===== config.mk =====
export PLATFORM = asap7
export DESIGN_NAME = button_conditioner_flat
export DESIGN_NICKNAME = d
export VERILOG_FILES = /design/src/rtl/button_conditioner_if.sv /design/src/rtl/button_conditioner.sv /design/src/flat_wrapper.sv
export SDC_FILE = /design/constraint.sdc
export NUM_CORES = 1
export LEC_CHECK = 0
export ABC_AREA = 1
export BUFFER_PORTS_ARGS = -buffer_cell BUFx2_ASAP7_75t_R
export CAP_MARGIN = 40
export CORE_MARGIN = 1.2
export CORE_UTILIZATION = 45
export CORNER = TC
export CTS_CLUSTER_DIAMETER = 5
export DETAILED_ROUTE_END_ITERATION = 10
export PLACE_DENSITY = 0.65
export RECOVER_POWER = 50
export SLEW_MARGIN = 20
export SYNTH_ARGS = -nofsm -noshare
export SYNTH_HDL_FRONTEND = slang
export SYNTH_SLANG_ARGS = --single-unit

===== constraint.sdc =====
# times in ps, capacitances in fF
create_clock -name clk -period 565 [get_ports clk]
set_clock_uncertainty 10 [all_clocks]
set_input_delay 28.25 -clock clk [delete_from_list [all_inputs] [get_ports clk]]
set_output_delay 28.25 -clock clk [all_outputs]
set_load 1 [all_outputs]

===== src/rtl/button_conditioner_if.sv =====
// Signal bundle between a raw push-button pad and its conditioner.
// The conditioner takes the slave side; the pad/stimulus side takes the master side.
interface button_conditioner_if;
    logic bouncy_i;
    logic debounced_o;
    logic press_o;
    logic release_o;
    logic long_o;
    logic repeat_o;

    modport master (
        output bouncy_i,
        input  debounced_o,
        input  press_o,
        input  release_o,
        input  long_o,
        input  repeat_o
    );

    modport slave (
        input  bouncy_i,
        output debounced_o,
        output press_o,
        output release_o,
        output long_o,
        output repeat_o
    );
endinterface


===== src/rtl/button_conditioner.sv =====
// Push-button conditioner: synchroniser, debounce FSM, press/release/long-press events.
// Optional auto-repeat pulses are enabled by defining BTN_AUTOREPEAT_EN.
module button_conditioner #(
    parameter int DEBOUNCE_CYCLES = 120000,
    parameter int LONG_CYCLES     = 12000000,
    parameter int REPEAT_CYCLES   = 2400000,
    parameter int ACTIVE_LOW      = 1
) (
    input  logic               clk,
    input  logic               rst_n,
    button_conditioner_if.slave btn
);

    localparam int DB_W   = $clog2(DEBOUNCE_CYCLES + 1);
    localparam int HOLD_W = $clog2(LONG_CYCLES + 1);

    localparam logic [DB_W-1:0]   DB_LAST   = DB_W'(DEBOUNCE_CYCLES - 1);
    localparam logic [DB_W-1:0]   DB_MAX    = DB_W'(DEBOUNCE_CYCLES);
    localparam logic [HOLD_W-1:0] HOLD_LAST = HOLD_W'(LONG_CYCLES - 1);
    localparam logic [HOLD_W-1:0] HOLD_MAX  = HOLD_W'(LONG_CYCLES);

    if ((DEBOUNCE_CYCLES < 2) || (LONG_CYCLES <= DEBOUNCE_CYCLES) || (REPEAT_CYCLES < 1)) begin : g_bad_cfg
        $error("button_conditioner: inconsistent cycle parameters");
    end

    typedef enum logic [1:0] {
        ST_IDLE         = 2'd0,
        ST_PRESS_WAIT   = 2'd1,
        ST_HELD         = 2'd2,
        ST_RELEASE_WAIT = 2'd3
    } state_t;

    logic              pressed_raw_s;
    logic              sync_meta_r;
    logic              sync_r;
    state_t            state_r;
    state_t            state_next_s;
    logic [DB_W-1:0]   db_cnt_r;
    logic              db_done_s;
    logic [HOLD_W-1:0] hold_cnt_r;
    logic              hold_inc_s;
    logic              hold_hit_s;
    logic              long_done_r;
    logic              press_accept_s;
    logic              idle_entry_s;
    logic              debounced_next_s;
    logic              press_next_s;
    logic              release_next_s;
    logic              long_next_s;
    logic              repeat_next_s;
    logic              debounced_r;
    logic              press_r;
    logic              release_r;
    logic              long_r;
    logic              repeat_r;

    // Polarity correction ahead of the synchroniser keeps "released" as the reset value.
    assign pressed_raw_s = (ACTIVE_LOW != 0) ? ~btn.bouncy_i : btn.bouncy_i;

    // Two-flop synchroniser for the asynchronous pad.
    always_ff @(posedge clk or negedge rst_n) begin
        if (!rst_n) begin
            sync_meta_r <= 1'b0;
            sync_r      <= 1'b0;
        end else begin
            sync_meta_r <= pressed_raw_s;
            sync_r      <= sync_meta_r;
        end
    end

    assign db_done_s = (db_cnt_r == DB_LAST);

    // FSM state register.
    always_ff @(posedge clk or negedge rst_n) begin
        if (!rst_n) begin
            state_r <= ST_IDLE;
        end else begin
            state_r <= state_next_s;
        end
    end

    // FSM next-state logic.
    always_comb begin
        state_next_s = state_r;
        case (state_r)
            ST_IDLE: begin
                if (sync_r) state_next_s = ST_PRESS_WAIT;
                else        state_next_s = ST_IDLE;
            end
            ST_PRESS_WAIT: begin
                if (!sync_r)        state_next_s = ST_IDLE;
                else if (db_done_s) state_next_s = ST_HELD;
                else                state_next_s = ST_PRESS_WAIT;
            end
            ST_HELD: begin
                if (!sync_r) state_next_s = ST_RELEASE_WAIT;
                else         state_next_s = ST_HELD;
            end
            ST_RELEASE_WAIT: begin
                if (sync_r)         state_next_s = ST_HELD;
                else if (db_done_s) state_next_s = ST_IDLE;
                else                state_next_s = ST_RELEASE_WAIT;
            end
            default: state_next_s = ST_IDLE;
        endcase
    end

    assign press_accept_s = (state_r == ST_PRESS_WAIT) && (state_next_s == ST_HELD);
    assign idle_entry_s   = (state_r != ST_IDLE) && (state_next_s == ST_IDLE);

    // Debounce counter: restarts on every state change, saturates at the full count.
    always_ff @(posedge clk or negedge rst_n) begin
        if (!rst_n) begin
            db_cnt_r <= {DB_W{1'b0}};
        end else if (state_next_s != state_r) begin
            db_cnt_r <= {DB_W{1'b0}};
        end else if (((state_r == ST_PRESS_WAIT) || (state_r == ST_RELEASE_WAIT)) && (db_cnt_r != DB_MAX)) begin
            db_cnt_r <= db_cnt_r + DB_W'(1);
        end else begin
            db_cnt_r <= db_cnt_r;
        end
    end

    // Hold time only advances in HELD, so release-wait cycles push the long press later.
    assign hold_inc_s = (state_r == ST_HELD) && !long_done_r && (hold_cnt_r != HOLD_MAX);
    assign hold_hit_s = hold_inc_s && (hold_cnt_r == HOLD_LAST);

    // Hold counter and the once-per-press long flag.
    always_ff @(posedge clk or negedge rst_n) begin
        if (!rst_n) begin
            hold_cnt_r  <= {HOLD_W{1'b0}};
            long_done_r <= 1'b0;
        end else begin
            if (press_accept_s) begin
                hold_cnt_r <= {HOLD_W{1'b0}};
            end else if (hold_inc_s) begin
                hold_cnt_r <= hold_cnt_r + HOLD_W'(1);
            end else begin
                hold_cnt_r <= hold_cnt_r;
            end

            if (idle_entry_s) begin
                long_done_r <= 1'b0;
            end else if (hold_hit_s) begin
                long_done_r <= 1'b1;
            end else begin
                long_done_r <= long_done_r;
            end
        end
    end

`ifdef BTN_AUTOREPEAT_EN
    localparam int REP_W = $clog2(REPEAT_CYCLES + 1);
    localparam logic [REP_W-1:0] REP_LAST = REP_W'(REPEAT_CYCLES - 1);

    logic [REP_W-1:0] rep_cnt_r;
    logic             rep_inc_s;
    logic             rep_hit_s;

    assign rep_inc_s = (state_r == ST_HELD) && long_done_r;
    assign rep_hit_s = rep_inc_s && (rep_cnt_r == REP_LAST);

    // Repeat counter runs after the long press, freezes while release is pending.
    always_ff @(posedge clk or negedge rst_n) begin
        if (!rst_n) begin
            rep_cnt_r <= {REP_W{1'b0}};
        end else if (state_r == ST_IDLE) begin
            rep_cnt_r <= {REP_W{1'b0}};
        end else if (rep_hit_s) begin
            rep_cnt_r <= {REP_W{1'b0}};
        end else if (rep_inc_s) begin
            rep_cnt_r <= rep_cnt_r + REP_W'(1);
        end else begin
            rep_cnt_r <= rep_cnt_r;
        end
    end

    assign repeat_next_s = rep_hit_s;
`else
    assign repeat_next_s = 1'b0;
`endif

    // FSM output decode, captured into output registers below.
    always_comb begin
        debounced_next_s = (state_next_s == ST_HELD) || (state_next_s == ST_RELEASE_WAIT);
        press_next_s     = press_accept_s;
        release_next_s   = (state_r == ST_RELEASE_WAIT) && (state_next_s == ST_IDLE);
        long_next_s      = hold_hit_s;
    end

    // Output registers.
    always_ff @(posedge clk or negedge rst_n) begin
        if (!rst_n) begin
            debounced_r <= 1'b0;
            press_r     <= 1'b0;
            release_r   <= 1'b0;
            long_r      <= 1'b0;
            repeat_r    <= 1'b0;
        end else begin
            debounced_r <= debounced_next_s;
            press_r     <= press_next_s;
            release_r   <= release_next_s;
            long_r      <= long_next_s;
            repeat_r    <= repeat_next_s;
        end
    end

    assign btn.debounced_o = debounced_r;
    assign btn.press_o     = press_r;
    assign btn.release_o   = release_r;
    assign btn.long_o      = long_r;
    assign btn.repeat_o    = repeat_r;

endmodule


===== src/flat_wrapper.sv =====
// flat-port wrapper written by rule: the top's interface ports become plain ports
module button_conditioner_flat 
#(
    parameter int DEBOUNCE_CYCLES = 120000,
    parameter int LONG_CYCLES     = 12000000,
    parameter int REPEAT_CYCLES   = 2400000,
    parameter int ACTIVE_LOW      = 1
)
  (clk, rst_n, btn_bouncy_i, btn_debounced_o, btn_press_o, btn_release_o, btn_long_o, btn_repeat_o);
  button_conditioner_if btn_i ();
  input  logic clk;
  input  logic rst_n;
  input wire logic [$bits(btn_i.bouncy_i)-1:0] btn_bouncy_i;
  output wire logic [$bits(btn_i.debounced_o)-1:0] btn_debounced_o;
  output wire logic [$bits(btn_i.press_o)-1:0] btn_press_o;
  output wire logic [$bits(btn_i.release_o)-1:0] btn_release_o;
  output wire logic [$bits(btn_i.long_o)-1:0] btn_long_o;
  output wire logic [$bits(btn_i.repeat_o)-1:0] btn_repeat_o;
  assign btn_i.bouncy_i = btn_bouncy_i;
  assign btn_debounced_o = btn_i.debounced_o;
  assign btn_press_o = btn_i.press_o;
  assign btn_release_o = btn_i.release_o;
  assign btn_long_o = btn_i.long_o;
  assign btn_repeat_o = btn_i.repeat_o;
  button_conditioner #(.DEBOUNCE_CYCLES(DEBOUNCE_CYCLES), .LONG_CYCLES(LONG_CYCLES), .REPEAT_CYCLES(REPEAT_CYCLES), .ACTIVE_LOW(ACTIVE_LOW)) u_core (.clk(clk), .rst_n(rst_n), .btn(btn_i));
endmodule

==> metrics.csv, run 1 <==
stage;metric;value;unit
route;remaining_drc_errors;0;
worst_setup_path;cp_max_fo;11;
yosys;avgSynthCellArea;0.132;um2
pwr;switchingPower;0.0435;mW
finish;final_util;51.7;%
yosys;synth_cell_types;29;
yosys;synthTopCellsByArea;DFFASRHQNx1, NAND2x1, NOR2x1;
finish;fin_area;52.4;um2
worst_setup_path;r2r_slack;204;ps
worst_setup_path;crit_buf_inv;2;
pwr;p_sw_share;32.8;%
clock_network;postCtsSetupBuffers;0;
pwr;peakVddDrop;1.36;mV
timing;layout_worst_path_cycle_share;64.0;%
worst_hold_path;hold_path.class;in -> async;
finish;area_growth;11.5;%
floorplan;core_area;101;um2
worst_setup_path;arrival;393;ps
route;wl_per_cell;1.52;um
global_route;grt_max_degree;50;
placement;io_buffers;6;
clock_network;cts_tree;done;
worst_setup_path;setup.worst_path.end_class;flop;
clock_network;ctsRootBufferMaster;BUFx2;
floorplan;fp.dieW;12.6;um
placement;dp_hpwl;561;um
timing;slew_viol_final;0;
worst_setup_path;critPathSlowestCell;DFFASRHQNx1;
yosys;syn_area;47.0;um2
clock_network;clkTransAtPathRegs;44;ps
worst_setup_path;critPathMaxStageDelay;83;ps
worst_setup_path;crit_top_cell;NAND3x1;
pwr;pwr-share-seq;44.4;%
pwr;power;0.133;mW
timing;worst_pin_slew;216;ps
global_route;grt_pass1_wl;1260;um
timing;period_needed;361;ps
worst_setup_path;startpoint_type;flop;
pwr;p_int;0.0893;mW
pwr;p_per_area;2540;nW/um2
placement;place_congestion;0.522;
clock_network;clockBufferDepth;2;
finish;diodes;0;
timing;hold_viol;0;
timing;fmax;2770;MHz
yosys;yosysTopAreaCellShare;39.6;%
floorplan;start_util;46.3;%
placement;place_inst;477;
route;dr.pass1.iters;4;
finish;final_cells;490;
timing;rsz0062_at_grt;no;
worst_setup_path;critPathKind;reg -> reg;
timing;setup_tns;0;ps
clock_network;cts.sinks;49;
worst_setup_path;crit_chain;INVx1 > NAND3x1 > NOR3x1 > NAND3x1 > BUFx3 > OAI21x1 > AOI21x1;
clock_network;clk-insertion-delay-late;59;ps
pwr;p_comb_share;9.8;%
floorplan;die_height;12.6;um
pwr;clkPwrFrac;45.7;%
route;final_antenna_net_count;0;
timing;slew_headroom;32.4;%
yosys;yosysTopAreaCell;DFFASRHQNx1;
floorplan;die-area;159;um2
clock_network;cts-htree-levels;2;
yosys;synthCells;356;
floorplan;pin_count;8;
global_route;grt.total_usage;5.96;%
route;post_drt_via_cell_ratio;5.99;
placement;place_area;51.1;um2
timing;finalSetupViolations;0;
route;wl;746;um
run_status;status;completed;
finish;final_nets;418;
global_route;grt-ovfl-total;0;
yosys;ys_ff_latch;49;
yosys;yosysSeqAreaShare;39.6;%
floorplan;rows;37;
worst_setup_path;cpLargestDelayFamily;simple AND/OR/NAND/NOR gates;
finish;drive_above_1_share;13.0;%
clock_network;cts-buffers-inserted;5;
clock_network;post_cts_resized;0;
flow_run;max-cap-violations;0;
yosys;ys_warn_count;1;
route;drt_iter0_drc;92;
route;num_vias;2936;
worst_setup_path;required;596;ps
pwr;leakagePower;35.5;nW
global_route;grt_pass1_vias;2780;
## through the flow
stage / worst slack, ps / hold slack [ps]
after CTS: 203 / 1.94
after global placement: 216 / 27.9
after floorplan: 252 / -2.91
after global routing: 187 / 12.2
after detailed placement: 205 / 28.3
final: 204 / 10.3
## state kept, by name (all words and copies together), names as in the netlist
signal / cells
u_core.hold_cnt_r: 24
u_core.long_done_r: 1
u_core.db_cnt_r: 17
u_core.sync_r: 1
u_core.btn.release_o: 1
u_core.state_r: 1
u_core.btn.press_o: 1
u_core.btn.long_o: 1
u_core.sync_meta_r: 1
u_core.btn.debounced_o: 1
## synth_stat cells
cell and count:
AND2x2 13, AND2x4 1, AND2x6 1, AND3x1 28
AND4x1 4, AO21x1 7, AOI211x1 1, AOI21x1 19
AOI221x1 1, BUFx2 6, BUFx3 2, BUFx4f 1
DFFASRHQNx1 49, INVx1 57, INVx2 3, NAND2x1 51
NAND2x2 1, NAND3x1 12, NOR2x1 46, NOR2x2 3
NOR3x1 12, OA21x2 3, OAI21x1 23, OR3x1 1
OR4x1 1, TIEHIx1 1, TIELOx1 1, XNOR2x2 2
XOR2x2 6
## worst register-to-register path, stage delays in order, from the launching register on
cell	delay, ps
DFFASRHQNx1	83
INVx1	33
NAND3x1	28
NOR3x1	30
NAND3x1	67
BUFx3	56
OAI21x1	22
AOI21x1	16
## worst paths after layout
path | start | end | cells after the start
max | u_core.state_r[0] | u_core.hold_cnt_r[17] | 7
min | rst_n | u_core.btn.press_o | 2
max reg2reg | u_core.state_r[0] | u_core.hold_cnt_r[17] | 7
min reg2reg | u_core.sync_meta_r | u_core.sync_r | 1
max in group asynchronous | rst_n | u_core.sync_r | 2
min in group clk | btn_bouncy_i | u_core.sync_meta_r | 6
## cell usage in the layout (no fill, tap or decap), types with 4 or more instances in the layout
master / n
AND3x1: 28
AND2x2: 13
NOR3x1: 12
XOR2x2: 6
OAI21x1: 23
TIEHIx1: 49
NOR2x1: 46
AO21x1: 7
NAND2x1: 51
NAND3x1: 12
DFFASRHQNx1: 49
AOI21x1: 19
AND4x1: 4
INVx1: 57
BUFx2: 16
## cell families after synthesis
family | share of synthesized area, %
compound gates | 13.2
other cells | 0.186
simple gates | 37.1
buf+inv | 7.23
xor+xnor | 2.73
flops | 39.6
## area by class of cell
type	instances	area, um2
fill	572	49.0
multi-input combinational	236	24.9
sequential	49	18.6
inverter	60	2.67
tie	50	2.19
tap	74	2.16
timing repair buffer	13	0.977
clock buffer	8	0.919
## per-layer routing
layer / vias to the layer above / global-route usage [%] / wire [um]
M1: 1184 / - / -
M2: 1669 / 13.0 / 299
M3: 71 / 12.7 / 397
M4: 10 / 1.65 / 37
M5: 2 / 1.47 / 11
M6: 0 / 0 / 0
M7: - / 0 / 0
## repair_timing
item / CTS / global route
endpoints found under the setup margin: 0 / 0
hold buffers: 4 / 1
endpoints found under the hold margin: 9 / 1
## power by group through the flow
stage          Combinational [mW]  Clock, mW  Sequential, mW
2_1_floorplan             0.00945          0          0.0612
3_3_place_gp               0.0124          0          0.0613
3_5_place_dp               0.0124          0          0.0614
4_1_cts                    0.0129     0.0623          0.0591
5_1_grt                    0.0139     0.0651          0.0591
6_report                   0.0130     0.0608          0.0590
Note: power is estimated with default switching activity, not from simulation.
==> inputs of run 2 (changes only) <==
--- a/config.mk
+++ b/config.mk
@@ -13,7 +13,7 @@
 export CORNER = TC
 export CTS_CLUSTER_DIAMETER = 5
 export DETAILED_ROUTE_END_ITERATION = 10
-export PLACE_DENSITY = 0.65
+export PLACE_DENSITY = 0.67
 export RECOVER_POWER = 50
 export SLEW_MARGIN = 20
 export SYNTH_ARGS = -nofsm -noshare
==> constraint.sdc (replaced) <==
# times in ps, capacitances in fF
create_clock -name clk -period 310 [get_ports clk]
set_clock_uncertainty 10 [all_clocks]
set_input_delay 15.5 -clock clk [delete_from_list [all_inputs] [get_ports clk]]
set_output_delay 15.5 -clock clk [all_outputs]
set_load 1 [all_outputs]
==> metrics.csv, run 2 (synthesis gave the netlist of run 1 again) <==
stage;metric;value;unit
clock_network;cts.sinks;49;
finish;diodes;0;
finish;drive_above_1_share;20.7;%
route;remaining_drc_errors;0;
timing;slew_viol_final;0;
worst_setup_path;critPathSlowestCell;DFFASRHQNx1;
pwr;p_per_area;4040;nW/um2
clock_network;cts-buffers-inserted;5;
worst_setup_path;r2r_slack;7;ps
finish;final_nets;452;
global_route;grt_pass1_vias;2921;
worst_setup_path;reg2reg_depth;7;
route;num_vias;3120;
finish;layout_commonest_cell;INVx1;
worst_setup_path;regToRegStartpoint;u_core.db_cnt_r[0];
global_route;grt_max_degree;50;
clock_network;clkTransAtPathRegs;47;ps
worst_setup_path;crit_buf_inv;0;
global_route;grt_pass1_wl;1320;um
floorplan;core_area;101;um2
floorplan;fp.dieW;12.6;um
worst_setup_path;crit_top_cell;NOR2x2;
worst_setup_path;startpoint_type;flop;
worst_setup_path;crit_chain;NOR2x2 > NAND2x2 > NOR2x2 > AND2x6 > AOI21x1 > XOR2x2 > NOR3x1;
run_status;status;completed;
clock_network;cts-htree-levels;2;
worst_setup_path;arrival;331;ps
clock_network;cts_tree;done;
worst_setup_path;r2r-end;u_core.db_cnt_r[15];
placement;place_congestion;0.538;
finish;final_util;54.9;%
floorplan;start_util;46.3;%
placement;dp_hpwl;564;um
route;dr.pass1.iters;3;
worst_setup_path;cpLargestDelayFamily;simple AND/OR/NAND/NOR gates;
worst_setup_path;startpoint;u_core.db_cnt_r[0];
worst_hold_path;hold_path.class;in -> async;
floorplan;die_height;12.6;um
route;post_drt_via_cell_ratio;5.95;
finish;nFillCells;547;
worst_setup_path;critPathMaxStageDelay;83;ps
floorplan;pin_count;8;
timing;period_needed;303;ps
worst_setup_path;required;338;ps
route;drt_iter0_drc;50;
timing;hold-worst-slack;0.766;ps
route;wl_m3;416;um
flow_run;max-cap-violations;0;
route;final_antenna_net_count;0;
timing;fmax;3300;MHz
clock_network;ctsRootBufferMaster;BUFx2;
floorplan;rows;37;
route;wl_m2;306;um
timing;rsz0062_at_grt;yes;
finish;largest_reg_flops;24;
floorplan;die-area;159;um2
clock_network;clockBufferDepth;2;
worst_setup_path;critPathKind;reg -> reg;
placement;io_buffers;6;
finish;final_cell_mix;INVx1, NAND2x1, DFFASRHQNx1, TIEHIx1, NOR2x1;
global_route;grt-ovfl-total;0;
timing;worst_pin_slew;219;ps
worst_setup_path;cp_max_fo;10;
global_route;grt.total_usage;6.12;%
finish;area_growth;18.6;%
finish;largestRegisters;u_core.hold_cnt_r x24, u_core.db_cnt_r x17;
route;wl_per_cell;1.47;um
clock_network;clk-insertion-delay-late;58;ps
route;wl_m4;37;um
timing;setup_tns;0;ps
worst_setup_path;setup.worst_path.end_class;flop;
timing;finalSetupViolations;0;
route;wl;770;um
pwr;peakVddDrop;2.49;mV
timing;slew_headroom;31.5;%
timing;hold_viol;0;
pwr;power;0.225;mW
pwr;leakagePower;42.8;nW
timing;layout_worst_path_cycle_share;97.7;%
finish;max_flop_register;u_core.hold_cnt_r;
==> run 2: what timing repair did <==
action,4_1_cts,5_1_grt
cloned,1,0
setup endpoints to repair,4,26
hold buffers,5,0
setup buffers,3,11
endpoints found under the hold margin,50,0
gates resized for setup,2,5
pin swaps,1,4
==> run 2: per-stage QoR <==
stage	worst slack, ps	std cells	instance area [um2]
2_1_floorplan	2.38	404	49.1
3_3_place_gp	7.18	496	52.9
3_5_place_dp	2.12	496	52.9
4_1_cts	2.60	513	54.5
5_1_grt	-5.86	524	55.7
6_report	7.13	524	55.7
==> run 2: power by group <==
group          internal (mW)  leakage, nW  switching (mW)
Clock                 0.0319        0.725          0.0599
Combinational        0.00788         35.1          0.0182
Sequential             0.105         7.00         0.00228
==> run 2: layer usage <==
metal,up-vias,share of wire (%),track usage [%]
M7,-,0,0
M6,0,0,0
M5,0,1.2,1.14
M4,8,4.8,1.33
M3,96,54,13.4
M2,1765,40,13.7
M1,1251,-,-
==> run 2: cell type report <==
class	count	area, um2	share of cell area, %
timing repair buffer	47	4.21	7.57
multi-input combinational	236	25.2	45.2
inverter	60	2.70	4.84
clock inverter	1	0.0729	0.131
sequential	49	18.6	33.4
tap	74	2.16	3.87
tie	50	2.19	3.93
clock buffer	7	0.612	1.10
==> run 2: worst max path at each step <==
| stage | end | slack, ps | depth (start not counted) |
|---|---|---|---|
| floorplan | u_core.hold_cnt_r[20] | 2 | 9 |
| global placement | u_core.hold_cnt_r[5] | 7 | 8 |
| detailed placement | u_core.hold_cnt_r[5] | 2 | 8 |
| CTS | u_core.hold_cnt_r[17] | 3 | 9 |
| global route | u_core.db_cnt_r[14] | -6 | 7 |
| finish | u_core.db_cnt_r[15] | 7 | 7 |
==> inputs of run 3 (changes only) <==
==> constraint.sdc (replaced) <==
# times in ps, capacitances in fF
create_clock -name clk -period 310 [get_ports clk]
set_clock_uncertainty 10 [all_clocks]
set_input_delay 31 -clock clk [delete_from_list [all_inputs] [get_ports clk]]
set_output_delay 31 -clock clk [all_outputs]
set_load 1 [all_outputs]
==> metrics.csv, run 3 (synthesis gave the netlist of run 1 again) <==
stage;metric;value;unit
placement;dp_hpwl;564;um
finish;largestRegisters;u_core.hold_cnt_r x24, u_core.db_cnt_r x17;
finish;final_cell_mix;INVx1, NAND2x1, DFFASRHQNx1, TIEHIx1, NOR2x1;
clock_network;cts-buffers-inserted;5;
global_route;grt-ovfl-total;0;
timing;slew_viol_final;0;
worst_setup_path;regToRegStartpoint;u_core.db_cnt_r[0];
finish;drive_above_1_share;20.3;%
global_route;grt_pass1_wl;1320;um
route;num_vias;3074;
clock_network;cts_tree;done;
pwr;clkPwrFrac;40.7;%
floorplan;fp.dieW;12.6;um
pwr;power;0.224;mW
worst_setup_path;reg2reg_depth;7;
global_route;grt_max_degree;50;
route;wl;767;um
route;wl_per_cell;1.47;um
global_route;grt_pass1_vias;2912;
finish;nFillCells;546;
pwr;leakagePower;42.7;nW
timing;worst_pin_slew;220;ps
clock_network;clk-insertion-delay-late;57;ps
route;drt_iter0_drc;50;
global_route;grt.total_usage;6.12;%
floorplan;core_area;101;um2
timing;slew_headroom;31.3;%
clock_network;cts.sinks;49;
pwr;p_per_area;4040;nW/um2
placement;io_buffers;6;
finish;final_cells;522;
floorplan;start_util;46.3;%
finish;layout_commonest_cell;INVx1;
worst_setup_path;r2r_slack;8;ps
pwr;pwr-share-seq;47.9;%
flow_run;max-cap-violations;0;
timing;finalSetupViolations;0;
route;post_drt_via_cell_ratio;5.89;
pwr;p_int;0.144;mW
worst_setup_path;critPathKind;reg -> reg;
clock_network;clkTransAtPathRegs;46;ps
clock_network;clockBufferDepth;2;
finish;max_flop_register;u_core.hold_cnt_r;
clock_network;cts-htree-levels;2;
route;dr.pass1.iters;3;
timing;layout_worst_path_cycle_share;97.5;%
worst_setup_path;setup.worst_path.end_class;flop;
timing;hold_viol;0;
worst_setup_path;cp_max_fo;10;
timing;rsz0062_at_grt;yes;
floorplan;die_height;12.6;um
route;remaining_drc_errors;0;
placement;place_congestion;0.538;
floorplan;pin_count;8;
pwr;peakVddDrop;2.48;mV
finish;diodes;0;
worst_hold_path;hold_path.class;in -> async;
finish;final_util;54.8;%
worst_setup_path;required;338;ps
pwr;p_comb_share;11.4;%
placement;place_inst;496;
route;final_antenna_net_count;0;
clock_network;ctsRootBufferMaster;BUFx2;
floorplan;die-area;159;um2
finish;final_nets;450;
worst_setup_path;arrival;330;ps
finish;largest_reg_flops;24;
pwr;p_sw_share;35.6;%
timing;fin_ws;7.61;ps
worst_setup_path;r2r-end;u_core.db_cnt_r[15];
run_status;status;completed;
pwr;switchingPower;0.0798;mW
finish;area_growth;18.3;%
timing;fmax;3310;MHz
worst_setup_path;startpoint_type;flop;
timing;period_needed;302;ps
placement;place_ws;2.12;ps
floorplan;rows;37;
[run 3: cell count changes in the layout (fill, tap and decap cells not counted)]
cell   change
BUFx2      -2
[run 3: final cells by class]
cell class | instances | area, um2 | share of cell area [%]
tap | 74 | 2.16 | 3.88
multi-input combinational | 236 | 25.2 | 45.3
clock buffer | 7 | 0.612 | 1.10
clock inverter | 1 | 0.0729 | 0.131
inverter | 60 | 2.70 | 4.86
sequential | 49 | 18.6 | 33.4
tie | 50 | 2.19 | 3.94
timing repair buffer | 45 | 4.07 | 7.32
[run 3: power groups by stage]
stage               clock network (mW)  registers [mW]  logic [mW]
detailed placement                   0           0.112      0.0230
floorplan                            0           0.112      0.0172
global placement                     0           0.112      0.0231
global route                    0.0998           0.107      0.0274
finish                          0.0913           0.107      0.0256
CTS                             0.0940           0.107      0.0254
[run 3: worst max-delay path by stage]
stage,slack (ps),to,from,cells past startpoint
after floorplan,2,u_core.hold_cnt_r[20],u_core.db_cnt_r[0],9
after global routing,-6,u_core.db_cnt_r[14],u_core.db_cnt_r[0],7
final,8,u_core.db_cnt_r[15],u_core.db_cnt_r[0],7
after CTS,3,u_core.hold_cnt_r[17],u_core.hold_cnt_r[10],9
after global placement,7,u_core.hold_cnt_r[5],u_core.db_cnt_r[0],8
after detailed placement,2,u_core.hold_cnt_r[5],u_core.db_cnt_r[0],8
[run 3: stage by stage]
step	instance area, um2	TNS [ps]	hold WS [ps]
global placement	52.9	0	31.0
finish	55.5	0	1.68
detailed placement	52.9	0	30.6
CTS	54.4	0	2.52
floorplan	49.1	0	-0.163
global route	55.5	-20.1	2.96
[run 3: critical path: stages, from the launching register on]
cell and delay (ps):
DFFASRHQNx1 83, NOR2x2 24, NAND2x2 19, NOR2x2 18
AND2x6 29, AOI21x1 21, XOR2x2 56, NOR3x1 20
[run 3: repair_timing]
| action | CTS | global route |
|---|---|---|
| gates resized for setup | 2 | 5 |
| gates cloned | 1 | 0 |
| hold buffers | 3 | 0 |
| setup buffers | 3 | 11 |
| hold endpoints to repair | 1 | 0 |
| pin swaps | 1 | 4 |
| endpoints found under the setup margin | 4 | 26 |
[run 3: routing by layer]
layer  track usage (%)  share of wire, %  wire [um]  vias to the layer above
M1                   -                 -          -                     1247
M2                13.6                39        301                     1723
M3                13.4                54        415                       96
M4                1.38               5.2         40                        8
M5                1.14               1.2          9                        0
M6                   0                 0          0                        0
M7                   0                 0          0                        -
